==> src/rtl/ssd_arbiter.sv <==
// Three-requester arbiter for a seven-segment display state code.
// It enforces a minimum hold time per grant and flags invalid codes.
module ssd_arbiter #(
    parameter int unsigned TICK_DIV    = 1000,
    parameter int unsigned MIN_HOLD_MS = 500,
    parameter logic [3:0]  IDLE_CODE   = 4'd0
) (
    input  logic       clkus,
    input  logic       rst_n,
    input  logic [2:0] req,
    input  logic [3:0] code0,
    input  logic [3:0] code1,
    input  logic [3:0] code2,
    output logic [2:0] gnt,
    output logic [3:0] state,
    output logic       busy,
    output logic       err
);

    localparam int unsigned PW       = (TICK_DIV > 1) ? $clog2(TICK_DIV) : 1;
    localparam logic [PW-1:0] PRE_MAX  = PW'(TICK_DIV - 1);
    localparam logic [15:0]   HOLD_MAX = 16'(MIN_HOLD_MS);
    localparam logic [3:0]    CODE_LIM = 4'd10;

    typedef enum logic [2:0] {S_IDLE, S_ARB, S_HOLD, S_OPEN, S_LINGER} fsm_e;

    fsm_e          fsm_q, fsm_d;
    logic [2:0]    gnt_q, gnt_d;
    logic [3:0]    state_q, state_d;
    logic          busy_q, busy_d;
    logic          err_q, err_d;
    logic [PW-1:0] pre_q, pre_d;
    logic [15:0]   cnt_q, cnt_d;
    logic [1:0]    owner_q, owner_d;
    logic [3:0]    raw_q, raw_d;

    logic [PW-1:0] pre_inc_c;
    logic [15:0]   cnt_inc_c;
    logic          expired_c;
    logic          owner_req_c, higher_req_c;
    logic [3:0]    owner_code_c, sel_code_c;
    logic [1:0]    sel_idx_c;

    // Millisecond prescaler and hold counter advance; expiry is judged on the advanced count.
    always_comb begin
        pre_inc_c = pre_q + PW'(1);
        cnt_inc_c = cnt_q;
        if (pre_q == PRE_MAX) begin
            pre_inc_c = '0;
            cnt_inc_c = cnt_q + 16'd1;
        end
        expired_c = (cnt_inc_c == HOLD_MAX);
    end

    // Owner's request/code, requests above the owner, and the priority winner.
    always_comb begin
        owner_req_c  = req[0];
        higher_req_c = req[2] | req[1];
        owner_code_c = code0;
        case (owner_q)
            2'd1: begin
                owner_req_c  = req[1];
                higher_req_c = req[2];
                owner_code_c = code1;
            end
            2'd2: begin
                owner_req_c  = req[2];
                higher_req_c = 1'b0;
                owner_code_c = code2;
            end
            default: ;
        endcase
        sel_idx_c  = 2'd0;
        sel_code_c = code0;
        if (req[2]) begin
            sel_idx_c  = 2'd2;
            sel_code_c = code2;
        end else if (req[1]) begin
            sel_idx_c  = 2'd1;
            sel_code_c = code1;
        end
    end

    always_comb begin
        fsm_d   = fsm_q;
        gnt_d   = gnt_q;
        state_d = state_q;
        err_d   = 1'b0;
        pre_d   = pre_q;
        cnt_d   = cnt_q;
        owner_d = owner_q;
        raw_d   = raw_q;
        case (fsm_q)
            S_IDLE: begin
                gnt_d   = '0;
                state_d = IDLE_CODE;
                if (|req) fsm_d = S_ARB;
            end
            S_ARB: begin
                gnt_d = '0;
                if (|req) begin
                    owner_d = sel_idx_c;
                    gnt_d   = 3'b001 << sel_idx_c;
                    raw_d   = sel_code_c;
                    state_d = (sel_code_c < CODE_LIM) ? sel_code_c : IDLE_CODE;
                    err_d   = (sel_code_c >= CODE_LIM);
                    pre_d   = '0;
                    cnt_d   = '0;
                    fsm_d   = (MIN_HOLD_MS == 0) ? S_OPEN : S_HOLD;
                end else begin
                    state_d = IDLE_CODE;
                    fsm_d   = S_IDLE;
                end
            end
            S_HOLD: begin
                pre_d = pre_inc_c;
                cnt_d = cnt_inc_c;
                if (!owner_req_c) begin
                    gnt_d = '0;
                    fsm_d = expired_c ? S_ARB : S_LINGER;
                end else begin
                    raw_d   = owner_code_c;
                    state_d = (owner_code_c < CODE_LIM) ? owner_code_c : IDLE_CODE;
                    err_d   = (owner_code_c >= CODE_LIM) && (owner_code_c != raw_q);
                    if (expired_c) fsm_d = S_OPEN;
                end
            end
            S_LINGER: begin
                pre_d = pre_inc_c;
                cnt_d = cnt_inc_c;
                if (expired_c) fsm_d = S_ARB;
            end
            S_OPEN: begin
                if (!owner_req_c || higher_req_c) begin
                    gnt_d = '0;
                    fsm_d = S_ARB;
                end else begin
                    raw_d   = owner_code_c;
                    state_d = (owner_code_c < CODE_LIM) ? owner_code_c : IDLE_CODE;
                    err_d   = (owner_code_c >= CODE_LIM) && (owner_code_c != raw_q);
                end
            end
            default: fsm_d = S_IDLE;
        endcase
        busy_d = (fsm_d != S_IDLE);
    end

    always_ff @(posedge clkus) begin
        if (!rst_n) begin
            fsm_q   <= S_IDLE;
            gnt_q   <= '0;
            state_q <= IDLE_CODE;
            busy_q  <= 1'b0;
            err_q   <= 1'b0;
            pre_q   <= '0;
            cnt_q   <= '0;
            owner_q <= '0;
            raw_q   <= '0;
        end else begin
            fsm_q   <= fsm_d;
            gnt_q   <= gnt_d;
            state_q <= state_d;
            busy_q  <= busy_d;
            err_q   <= err_d;
            pre_q   <= pre_d;
            cnt_q   <= cnt_d;
            owner_q <= owner_d;
            raw_q   <= raw_d;
        end
    end

    assign gnt   = gnt_q;
    assign state = state_q;
    assign busy  = busy_q;
    assign err   = err_q;

endmodule

==> config.mk <==
export PLATFORM = asap7
export DESIGN_NAME = ssd_arbiter
export DESIGN_NICKNAME = d
export VERILOG_FILES = /design/src/rtl/ssd_arbiter.sv
export SDC_FILE = /design/constraint.sdc
export NUM_CORES = 1
export LEC_CHECK = 0
export BUFFER_PORTS_ARGS = -buffer_cell BUFx2_ASAP7_75t_R
export CAP_MARGIN = 20
export CORE_ASPECT_RATIO = 0.6
export CORE_MARGIN = 1.5
export CORE_UTILIZATION = 55
export CORNER = WC
export DETAILED_ROUTE_END_ITERATION = 12
export PLACE_DENSITY = 0.75
export SLEW_MARGIN = 25
export SYNTH_ARGS = -nofsm -noshare
export SYNTH_HDL_FRONTEND = slang
export SYNTH_SLANG_ARGS = --single-unit
==> constraint.sdc <==
# times in ps, capacitances in fF
create_clock -name clkus -period 570 [get_ports clkus]
set_clock_uncertainty 15 [all_clocks]
set_input_delay 28.5 -clock clkus [delete_from_list [all_inputs] [get_ports clkus]]
set_output_delay 28.5 -clock clkus [all_outputs]
set_load 5 [all_outputs]
==> summary.md, run 1 <==
| Metric | Value |
|---|---|
| Gr usage total | under 10% |
| Num rows | 24 |
| Status | finished clean |
| Routability Congestion | about 0.54 |
| Critical-path maximum fanout | 10 |
| Cts bufs inserted | 5 |
| Area Overhead vs Synth | 8.23% |
| Worst hold path class | in2reg |
| NetSw | a little under 60 uW |
| Yosys warning count | 1 |
| Leakage | 0.580 uW |
| Vias | 3378 |
| Vias in the first global route | 2820 |
| Die Area | 141 um2 |
| Total of fill cells in the finished design | around 400 |
| Most frequent cell on the critical path | OR4x1 |
| First-pass GRT wire length | around 1300 um |
| Syn_nets | ~390 |
| Cell Area, Synth | around 43 um2 |
| Endpoints failing setup | 0 |
| Reg-to-reg endpoint | cnt_q[6]$_SDFFE_PN0P_ |
| Worst Hold End | cnt_q[10]$_SDFFE_PN0P_ |
| Switching part of the total | 31.9% |
| Clock share of power | 24.2% |
| Critical Path AT | about 600 ps |
| Final core utilization | a little over three fifths |
| Peak VDD IR | between 0.002 and 0.003 V |
| R2R setup slack | between 20 and 25 ps |
| Residual DRC | 0 |
| CP max stage cell | DFFHQNx1 |
| Reg power frac | between 40% and 50% |
| Hold_sp | rst_n |
| Clock transition at path regs | a little over 40 ps |
| Most frequent cells in the layout | 49 x BUFx2, 45 x INVx1, 44 x DFFHQNx1 |
| Post-DRT Antenna Nets | 0 |
| Clock tree buffer depth | 2 |
| FF-to-FF path depth | 7 |
| CTS tree | done |
| Overflow after GRT | 0 |
| Slowest stage delay, CP | 94 ps |
| # resized after CTS | 0 |
| Postcts setup bufs | 0 |
| Vias per cell | 7.59 |
| Worst rel slew slack | about 47% |
| Max-slew violations | 0 |
| Post-CTS Hold Fix Bufs | 0 |
| Prevailing post-synth register cell | DFFHQNx1 |
| Post-Syn Instances | between 300 and 400 |
| Seq/Total Area, Yosys | between 30% and 40% |
| Cell area power density | slightly below 4000 nW/um2 |
| Flops & latches, synth | 44 |
| Chip height | ~9.8 um |
| Netlist cell types | 31 |
| Period utilisation layout | 96.5% |
| Starting Density | between 50% and 60% |
| Crit path buffers/inverters | 0 |
| Setup_tns | 0 ps |
| CP delay by family, top | simple AND/OR/NAND/NOR gates |
| DP HPWL | 647 um |
| Post-layout nets | 413 |
| RR Startpoint | pre_q[8]$_SDFFE_PN0P_ |
| Max Fclk | 1820 MHz |
| WL final | between 800 and 900 um |
| Starting DRT DRC Count | 79 |
| Period minus WS final | roughly 550 ps |
| Worst-Margin Slew | approximately 170 ps |
| Most common cell after layout, fill and taps aside | BUFx2 |
| Asr flop ratio synth | 0% |
| Worst hold margin | ~9.1 ps |
| Htree depth | 2 |
| # IOs | 26 |
| Combinational Power Share | between 30% and 40% |
| MaxCap Viol Count | 0 |
| Setup crit start kind | flop |
| CTS Sinks | 44 |
| Hold path cells | 3 |
| Antenna diodes | 0 |
| WL/cell | 1.91 um |
| Worst EP required | a little over 600 ps |
| DRT Pass-1 Iters | 4 |
| Critical path, cell by cell | OR4x1 > OR3x2 > OR2x2 > OR4x1 > OR5x1 > XOR2x2 > AND2x2 |
| Port bufs | 25 |
| Critical path class | reg2reg |
| Fraction of layout instances using a drive strength above 1 | 34.0% |
| Die width | between 10 and 15 um |
| Clk Latency, worst-skew pair | around 84 ps |
| Count of final hold-check violations | 0 |
| Internal power | approximately 120 uW |
| Pin count of the biggest net entering global routing | 31 |
| CP endpoint kind | flop |
| Root Driver | BUFx4 |
| Core area | 73.1 um2 |
| RSZ-0062 raised after global routing | false |
| Post-Syn Area per Cell | 0.115 um2 |
power by group through the flow:
| stage | Sequential (uW) | Combinational, uW | Clock [uW] |
|---|---|---|---|
| after floorplan | 83.9 | 49.7 | 0 |
| after global placement | 84.0 | 55.7 | 0 |
| after detailed placement | 83.9 | 56.0 | 0 |
| after CTS | 80.9 | 56.2 | 44.3 |
| after global routing | 81.1 | 59.1 | 46.3 |
| final | 80.9 | 56.5 | 43.9 |
worst reg2reg max path, stage delays in order (launching register included):
cell	delay (ps)
DFFHQNx1	94
OR4x1	63
OR3x2	65
OR2x2	59
OR4x1	75
OR5x1	79
XOR2x2	53
AND2x2	28
per-layer routing:
metal / global-route usage, % / wire (um) / vias up
M7: 0 / 0 / -
M6: 0 / 1 / 0
M5: 1.35 / 17 / 2
M4: 2.47 / 110 / 23
M3: 10.3 / 319 / 277
M2: 20.8 / 398 / 1746
M1: - / - / 1330
cell type report:
| class | instances | area (um2) | area share, % |
|---|---|---|---|
| Inverter | 45 | 1.97 | 4.28 |
| Clock inverter | 1 | 0.0729 | 0.158 |
| Timing Repair Buffer | 48 | 3.50 | 7.61 |
| Multi-Input combinational cell | 252 | 25.4 | 55.3 |
| Sequential cell | 44 | 12.8 | 27.9 |
| Tap cell | 48 | 1.40 | 3.04 |
| Clock buffer | 7 | 0.787 | 1.71 |
worst max path at each step:
stage,start,endpoint,slack [ps],cells after the start
final,pre_q[8]$_SDFFE_PN0P_,cnt_q[6]$_SDFFE_PN0P_,20,7
after global routing,pre_q[8]$_SDFFE_PN0P_,cnt_q[6]$_SDFFE_PN0P_,12,7
after CTS,pre_q[8]$_SDFFE_PN0P_,cnt_q[6]$_SDFFE_PN0P_,23,7
after detailed placement,pre_q[8]$_SDFFE_PN0P_,cnt_q[6]$_SDFFE_PN0P_,28,7
after global placement,pre_q[8]$_SDFFE_PN0P_,cnt_q[6]$_SDFFE_PN0P_,32,7
after floorplan,pre_q[0]$_SDFFE_PN0P_,cnt_q[6]$_SDFFE_PN0P_,0.8,8
metrics by stage:
step	power, uW	instance area (um2)	setup WS [ps]	cells
final	181	46.0	20.2	445
after floorplan	134	42.5	0.797	370
after CTS	181	46.0	23.4	445
after global placement	140	45.1	32.2	437
after global routing	186	46.0	11.9	445
after detailed placement	140	45.1	28.3	437
synth_stat cells (7+ instances only):
| cell type | count | area share, % |
|---|---|---|
| AND2x2 | 18 | 3.7 |
| AND3x1 | 16 | 3.3 |
| AND4x1 | 9 | 2.2 |
| AO21x1 | 33 | 6.8 |
| AOI21x1 | 7 | 1.9 |
| BUFx2 | 27 | 4.6 |
| DFFHQNx1 | 44 | 30 |
| INVx1 | 45 | 4.6 |
| NAND2x1 | 30 | 6.2 |
| NOR2x1 | 22 | 4.5 |
| OA211x2 | 22 | 6.0 |
| OA21x2 | 16 | 3.8 |
| OAI21x1 | 7 | 1.9 |
| OR2x2 | 10 | 2.1 |
| OR3x1 | 16 | 3.3 |
| OR4x1 | 11 | 2.6 |
| XOR2x2 | 7 | 2.6 |
cells by family after synthesis:
kind of cell	count (synthesis)	synth area share [%]
DFF	44	30.2
xor gates and xnor gates	10	3.81
AOI/OAI and AO/OA	99	25.1
buffers and inverters	74	9.95
and+or+nand+nor	143	30.9
flip-flops by register name (all words and copies together) (netlist names):
register	flops
fsm_q	3
pre_q	10
state	4
cnt_q	16
err	1
gnt	3
owner_q	2
busy	1
raw_q	4
Power figures use the tool's default switching activity.
==> run 2: changes to the inputs <==
Settings changed: GPL_TIMING_DRIVEN set to 0.
==> summary.md, run 2 (synthesized netlist as in run 1, its figures left out) <==
| Metric | Value |
|---|---|
| Status | finished clean (unchanged) |
| WL/cell | 1.94 um (was 1.91 um) |
| Clock tree buffer depth | 2 (unchanged) |
| Vias per cell | 7.44 (was 7.59) |
| Endpoints failing setup | 0 (unchanged) |
| R2R setup slack | 2 ps (was 20 ps) |
| DP HPWL | 685 um (was 647 um) |
| M4 Routed Length | 100 um (was 110 um) |
| Register area | 12.8 um2 (unchanged) |
| Core area | 73.1 um2 (unchanged) |
| Final Instance Area | 47.5 um2 (was 46.0 um2) |
| Pin count of the biggest net entering global routing | 15 (was 31) |
| Vias | 3450 (was 3378) |
| CP endpoint kind | flop (unchanged) |
| # resized after CTS | 0 (unchanged) |
| Starting DRT DRC Count | 113 (was 79) |
| Cell area power density | 3860 nW/um2 (was 3940 nW/um2) |
| Max reg flops | 16 (unchanged) |
| Critical-path maximum fanout | 6 (was 10) |
| Die width | 14.3 um (unchanged) |
| Residual DRC | 0 (unchanged) |
| Setup crit start kind | flop (unchanged) |
| Most common cell after layout, fill and taps aside | BUFx2 (unchanged) |
| Slowest stage delay, CP | 110 ps (was 94 ps) |
| Gr usage total | 7.66% (was 7.13%) |
| Htree depth | 2 (unchanged) |
| Setup crit end | busy$_SDFF_PN0_ (was cnt_q[6]$_SDFFE_PN0P_) |
| Period utilisation layout | 99.7% (was 96.5%) |
| MaxCap Viol Count | 0 (unchanged) |
| DP Cell Count | 443 (was 437) |
| Cts bufs inserted | 5 (unchanged) |
| Critical Path AT | 634 ps (was 599 ps) |
| Post-layout nets | 432 (was 413) |
| Worst setup path start | cnt_q[2]$_SDFFE_PN0P_ (was pre_q[8]$_SDFFE_PN0P_) |
| Worst rel slew slack | 58.5% (was 47.1%) |
| Max-slew violations | 0 (unchanged) |
| Fraction of layout instances using a drive strength above 1 | 37.0% (was 34.0%) |
| Peak VDD IR | 0.00302 V (was 0.00271 V) |
| Starting Density | 58.1% (unchanged) |
| Post-DRT Antenna Nets | 0 (unchanged) |
| Largest Register | cnt_q (unchanged) |
| Area post-placement | 45.7 um2 (was 45.1 um2) |
| Clk Latency, worst-skew pair | 85 ps (was 84 ps) |
| Overflow after GRT | 0 (unchanged) |
| CTS tree | done (unchanged) |
| Total of fill cells in the finished design | 433 (was 404) |
| # IOs | 26 (unchanged) |
| Finished Layout Cells | 464 (was 445) |
| Antenna diodes | 0 (unchanged) |
| Reg-to-reg endpoint | busy$_SDFF_PN0_ (was cnt_q[6]$_SDFFE_PN0P_) |
| Die Area | 141 um2 (unchanged) |
| M2 WL | 410 um (was 398 um) |
| Max Fclk | 1760 MHz (was 1820 MHz) |
| Worst-Margin Slew | 133 ps (was 169 ps) |
| M3 wire length | 372 um (was 319 um) |
| CTS Sinks | 44 (unchanged) |
| Port bufs | 25 (unchanged) |
| WL final | 901 um (was 848 um) |
| Most frequent cells in the layout | 64 x BUFx2, 45 x INVx1, 44 x DFFHQNx1 (was 49 x BUFx2, 45 x INVx1, 44 x DFFHQNx1) |
| First-pass GRT wire length | 1420 um (was 1330 um) |
| Root Driver | BUFx4 (unchanged) |
| Final core utilization | 64.9% (was 62.9%) |
| Num rows | 24 (unchanged) |
| Worst EP required | 635 ps (was 619 ps) |
| Largest registers | cnt_q: 16 flops, pre_q: 10 flops (unchanged) |
| CP max stage cell | DFFHQNx1 (unchanged) |
| Critical path, cell by cell | OR4x1 > OR3x1 > OR3x1 > OR5x1 > AND2x2 > OR5x1 > AO221x1 (was OR4x1 > OR3x2 > OR2x2 > OR4x1 > OR5x1 > XOR2x2 > AND2x2) |
| Multi-input logic area | 25.4 um2 (unchanged) |
| Leakage | 0.615 uW (was 0.580 uW) |
| FF-to-FF path depth | 7 (unchanged) |
| DR top layer | M5 (was M6) |
| RR Startpoint | cnt_q[2]$_SDFFE_PN0P_ (was pre_q[8]$_SDFFE_PN0P_) |
| DRT Pass-1 Iters | 4 (unchanged) |
| Period minus WS final | 568 ps (was 550 ps) |
| Overall power | 183 uW (was 181 uW) |
| Vias in the first global route | 2944 (was 2820) |
| Count of final hold-check violations | 0 (unchanged) |
| Worst hold path class | in2reg (unchanged) |
| Routability Congestion | 0.540 (about the same) |
| Area Overhead vs Synth | 11.7% (was 8.23%) |
| Chip height | 9.81 um (unchanged) |
| Clock transition at path regs | 40 ps (was 41 ps) |
| Critical path class | reg2reg (unchanged) |
run 2: power by group:
part	internal, uW	switching [uW]
clock network	16.4	25.0
registers	78.2	2.56
logic	27.6	32.7
total	122	60.3
run 2: cell type report:
class	count	area share, %
clock inverters	2	0.368
multi-input cells	252	53.6
flip-flops and latches	44	27.0
repair buffers	38	5.86
well taps	48	2.95
plain buffers	29	4.76
inverters	45	4.14
clock buffers	6	1.32
run 2: what timing repair did:
action	4_1_cts	5_1_grt
setup endpoints to repair	4	3
hold buffers	1	0
pin swaps	3	3
endpoints found under the hold margin	1	0
setup buffers	5	7
cloned	0	0
run 2: stage by stage:
stage          hold slack (ps)  worst slack [ps]  TNS [ps]
6_report                  17.2              1.85         0
3_3_place_gp              81.7             -22.6     -56.5
5_1_grt                   16.3             -4.25     -4.25
4_1_cts                   15.7              2.30         0
3_5_place_dp              82.8             -25.1     -70.5
2_1_floorplan             51.0             0.797         0
run 2: worst min-delay path by stage:
| stage | startpoint | to | slack [ps] | cells after the start |
|---|---|---|---|---|
| finish | req[2] | gnt[1]$_SDFFE_PN0P_ | 17 | 4 |
| global route | rst_n | fsm_q[0]$_SDFF_PN0_ | 16 | 4 |
| CTS | req[2] | gnt[1]$_SDFFE_PN0P_ | 16 | 4 |
| detailed placement | pre_q[8]$_SDFFE_PN0P_ | pre_q[8]$_SDFFE_PN0P_ | 83 | 2 |
| global placement | pre_q[8]$_SDFFE_PN0P_ | pre_q[8]$_SDFFE_PN0P_ | 82 | 2 |
| floorplan | rst_n | fsm_q[0]$_SDFF_PN0_ | 51 | 2 |
run 2: worst max-delay path: cells and delay by family, from the launching register on:
family / cells / cell delay (ps)
flip-flops: 1 / 110
AO/OA/AOI/OAI: 1 / 52
AND/OR/NAND/NOR: 6 / 386
run 2: metal layers:
metal,up-vias,track usage (%)
M1,1368,-
M2,1839,21.0
M3,218,11.9
M4,25,2.94
M5,0,1.70
M6,0,0
M7,-,0
==> run 3: changes to the inputs <==
Settings changed: BUFFER_PORTS_ARGS -buffer_cell BUFx2_ASAP7_75t_R to not set, CORE_UTILIZATION 55 to 60, DONT_BUFFER_PORTS set to 1, PLACE_DENSITY 0.75 to 0.74, TNS_END_PERCENT set to 5.
Clock period 570 ps to 600 ps, I/O delays scaled along.
==> summary.md, run 3 (synthesized netlist as in run 1, its figures left out) <==
| Metric | Value |
|---|---|
| Finished Layout Cells | 428 (was 464) |
| CP max stage cell | DFFHQNx1 (unchanged) |
| Starting Density | 63.4% (was 58.1%) |
| # resized after CTS | 0 (unchanged) |
| RSZ-0062 raised after global routing | false |
| Chip height | 9.52 um (was 9.81 um) |
| Final core utilization | 66.9% (was 64.9%) |
| Worst-Margin Slew | 137 ps (was 133 ps) |
| Period minus WS final | 587 ps (was 568 ps) |
| Reg-to-reg endpoint | busy$_SDFF_PN0_ (unchanged) |
| Area post-placement | 43.8 um2 (was 45.7 um2) |
| DP HPWL | 664 um (was 685 um) |
| Port bufs | 0 (was 25) |
| CTS Sinks | 44 (unchanged) |
| Setup crit start kind | flop (unchanged) |
| Core area | 67.1 um2 (was 73.1 um2) |
| Post-layout nets | 399 (was 432) |
| Die width | 13.9 um (was 14.3 um) |
| Post-DRT Antenna Nets | 0 (unchanged) |
| Critical Path AT | 652 ps (was 634 ps) |
| Count of final hold-check violations | 0 (unchanged) |
| Vias in the first global route | 2793 (was 2944) |
| Clock tree buffer depth | 2 (unchanged) |
| Antenna diodes | 0 (unchanged) |
| Gr usage total | 7.85% (was 7.66%) |
| Starting DRT DRC Count | 85 (was 113) |
| Fraction of layout instances using a drive strength above 1 | 31.4% (was 37.0%) |
| Worst setup path start | pre_q[1]$_SDFFE_PN0P_ (was cnt_q[2]$_SDFFE_PN0P_) |
| Root Driver | BUFx4 (unchanged) |
| Pin count of the biggest net entering global routing | 14 (was 15) |
| Most common cell after layout, fill and taps aside | INVx1 (was BUFx2) |
| Final WS setup | 12.7 ps (was 1.85 ps) |
| Largest registers | cnt_q: 16 flops, pre_q: 10 flops (unchanged) |
| Place WS | 5.02 ps (was -25.1 ps) |
| Cell area power density | 3710 nW/um2 (was 3860 nW/um2) |
| Critical path depth in cells | 8 (was 7) |
| Setup_tns | 0 ps (unchanged) |
| Worst EP required | 665 ps (was 635 ps) |
| CP endpoint kind | flop (unchanged) |
| Routability Congestion | 0.577 (was 0.540) |
| Num rows | 23 (was 24) |
| Hold path cells | 3 (was 4) |
| Peak VDD IR | 0.00299 V (was 0.00302 V) |
| WL final | 857 um (was 901 um) |
| Max-slew violations | 0 (unchanged) |
| Worst rel slew slack | 57.2% (was 58.5%) |
| CTS tree | done (unchanged) |
| R2R setup slack | 13 ps (was 2 ps) |
| Most frequent cell on the critical path | OR4x1 |
| Cts bufs inserted | 5 (unchanged) |
| # IOs | 26 (unchanged) |
| Critical path class | reg2reg (unchanged) |
| Clock transition at path regs | 38 ps (was 40 ps) |
| Largest Register | cnt_q (unchanged) |
| Area Overhead vs Synth | 5.56% (was 11.7%) |
| Status | finished clean (unchanged) |
| RR Startpoint | pre_q[1]$_SDFFE_PN0P_ (was cnt_q[2]$_SDFFE_PN0P_) |
| Leakage | 0.566 uW (was 0.615 uW) |
| MaxCap Viol Count | 0 (unchanged) |
| Max reg flops | 16 (unchanged) |
| Critical path, cell by cell | OR4x1 > OR3x2 > OR2x2 > BUFx6f > OR4x1 > XOR2x2 > OR5x1 > AO221x1 (was OR4x1 > OR3x1 > OR3x1 > OR5x1 > AND2x2 > OR5x1 > AO221x1) |
| FF-to-FF path depth | 8 (was 7) |
| Period utilisation layout | 97.9% (was 99.7%) |
| Residual DRC | 0 (unchanged) |
| Clk Latency, worst-skew pair | 83 ps (was 85 ps) |
| DRT Pass-1 Iters | 3 (was 4) |
| CP delay by family, top | simple AND/OR/NAND/NOR gates (unchanged) |
| Final Instance Area | 44.9 um2 (was 47.5 um2) |
| Most frequent cells in the layout | 45 x INVx1, 44 x DFFHQNx1, 33 x AO21x1 (was 64 x BUFx2, 45 x INVx1, 44 x DFFHQNx1) |
| First-pass GRT wire length | 1330 um (was 1420 um) |
| WL/cell | 2.00 um (was 1.94 um) |
| Total of fill cells in the finished design | 390 (was 433) |
| Critical-path maximum fanout | 10 (was 6) |
| Vias | 3364 (was 3450) |
| Max Fclk | 1700 MHz (was 1760 MHz) |
| Overflow after GRT | 0 (unchanged) |
| Crit path buffers/inverters | 1 (was 0) |
| Htree depth | 2 (unchanged) |
| Vias per cell | 7.86 (was 7.44) |
| Slowest stage delay, CP | 105 ps (was 110 ps) |
| Endpoints failing setup | 0 (unchanged) |
| DP Cell Count | 416 (was 443) |
| Die Area | 132 um2 (was 141 um2) |
| Setup crit end | busy$_SDFF_PN0_ (unchanged) |
| Worst hold path class | in2reg (unchanged) |
run 3: cell count changes in the layout (fill, tap and decap cells not counted), sizes merged:
cell,delta
BUF,-34
run 3: metrics by stage:
| step | hold slack [ps] | power [uW] |
|---|---|---|
| 2_1_floorplan | 52.5 | 127 |
| 3_3_place_gp | 53.6 | 133 |
| 3_5_place_dp | 53.8 | 133 |
| 4_1_cts | 3.26 | 167 |
| 5_1_grt | 5.52 | 172 |
| 6_report | 6.18 | 167 |
run 3: cell type report:
cell class,count,area [um2],share of cell area (%)
plain buffers,29,2.26,5.04
clock buffers,5,0.510,1.14
clock inverters,2,0.146,0.325
inverters,45,1.97,4.39
multi-input cells,252,25.4,56.7
flip-flops and latches,44,12.8,28.6
well taps,46,1.34,2.99
repair buffers,5,0.365,0.812
run 3: worst min-delay path by stage:
| stage | from | endpoint | slack (ps) |
|---|---|---|---|
| after floorplan | rst_n | fsm_q[0]$_SDFF_PN0_ | 52 |
| after global routing | rst_n | fsm_q[2]$_SDFF_PN0_ | 6 |
| final | rst_n | fsm_q[2]$_SDFF_PN0_ | 6 |
| after detailed placement | rst_n | fsm_q[0]$_SDFF_PN0_ | 54 |
| after CTS | rst_n | fsm_q[2]$_SDFF_PN0_ | 3 |
| after global placement | rst_n | fsm_q[0]$_SDFF_PN0_ | 54 |
run 3: metal layers:
metal  track usage, %  vias to the layer above  routed length [um]
M7                  0                        -                   0
M6                  0                        0                   0
M5               1.59                        0                  17
M4               3.23                       18                 131
M3               11.8                      260                 320
M2               21.9                     1785                 387
M1                  -                     1301                   -
run 3: where the power goes:
part           internal, uW  total [uW]  switching [uW]  leakage (uW)
registers              74.4        76.9            2.46         0.113
clock network          13.0        35.0            22.0        0.0104
logic                  24.3        54.7            30.0         0.442
total                   112         167            54.4         0.566
run 3: worst reg2reg max path, stage by stage (launching register included):
cell and delay, ps:
DFFHQNx1 105, OR4x1 64, OR3x2 74, OR2x2 46, BUFx6f 32, OR4x1 73
XOR2x2 46, OR5x1 80, AO221x1 51
run 3: timing repair:
action,CTS,global route
hold buffers,4,0
endpoints found under the hold margin,14,0
setup buffers,1,0
setup endpoints to repair,1,0
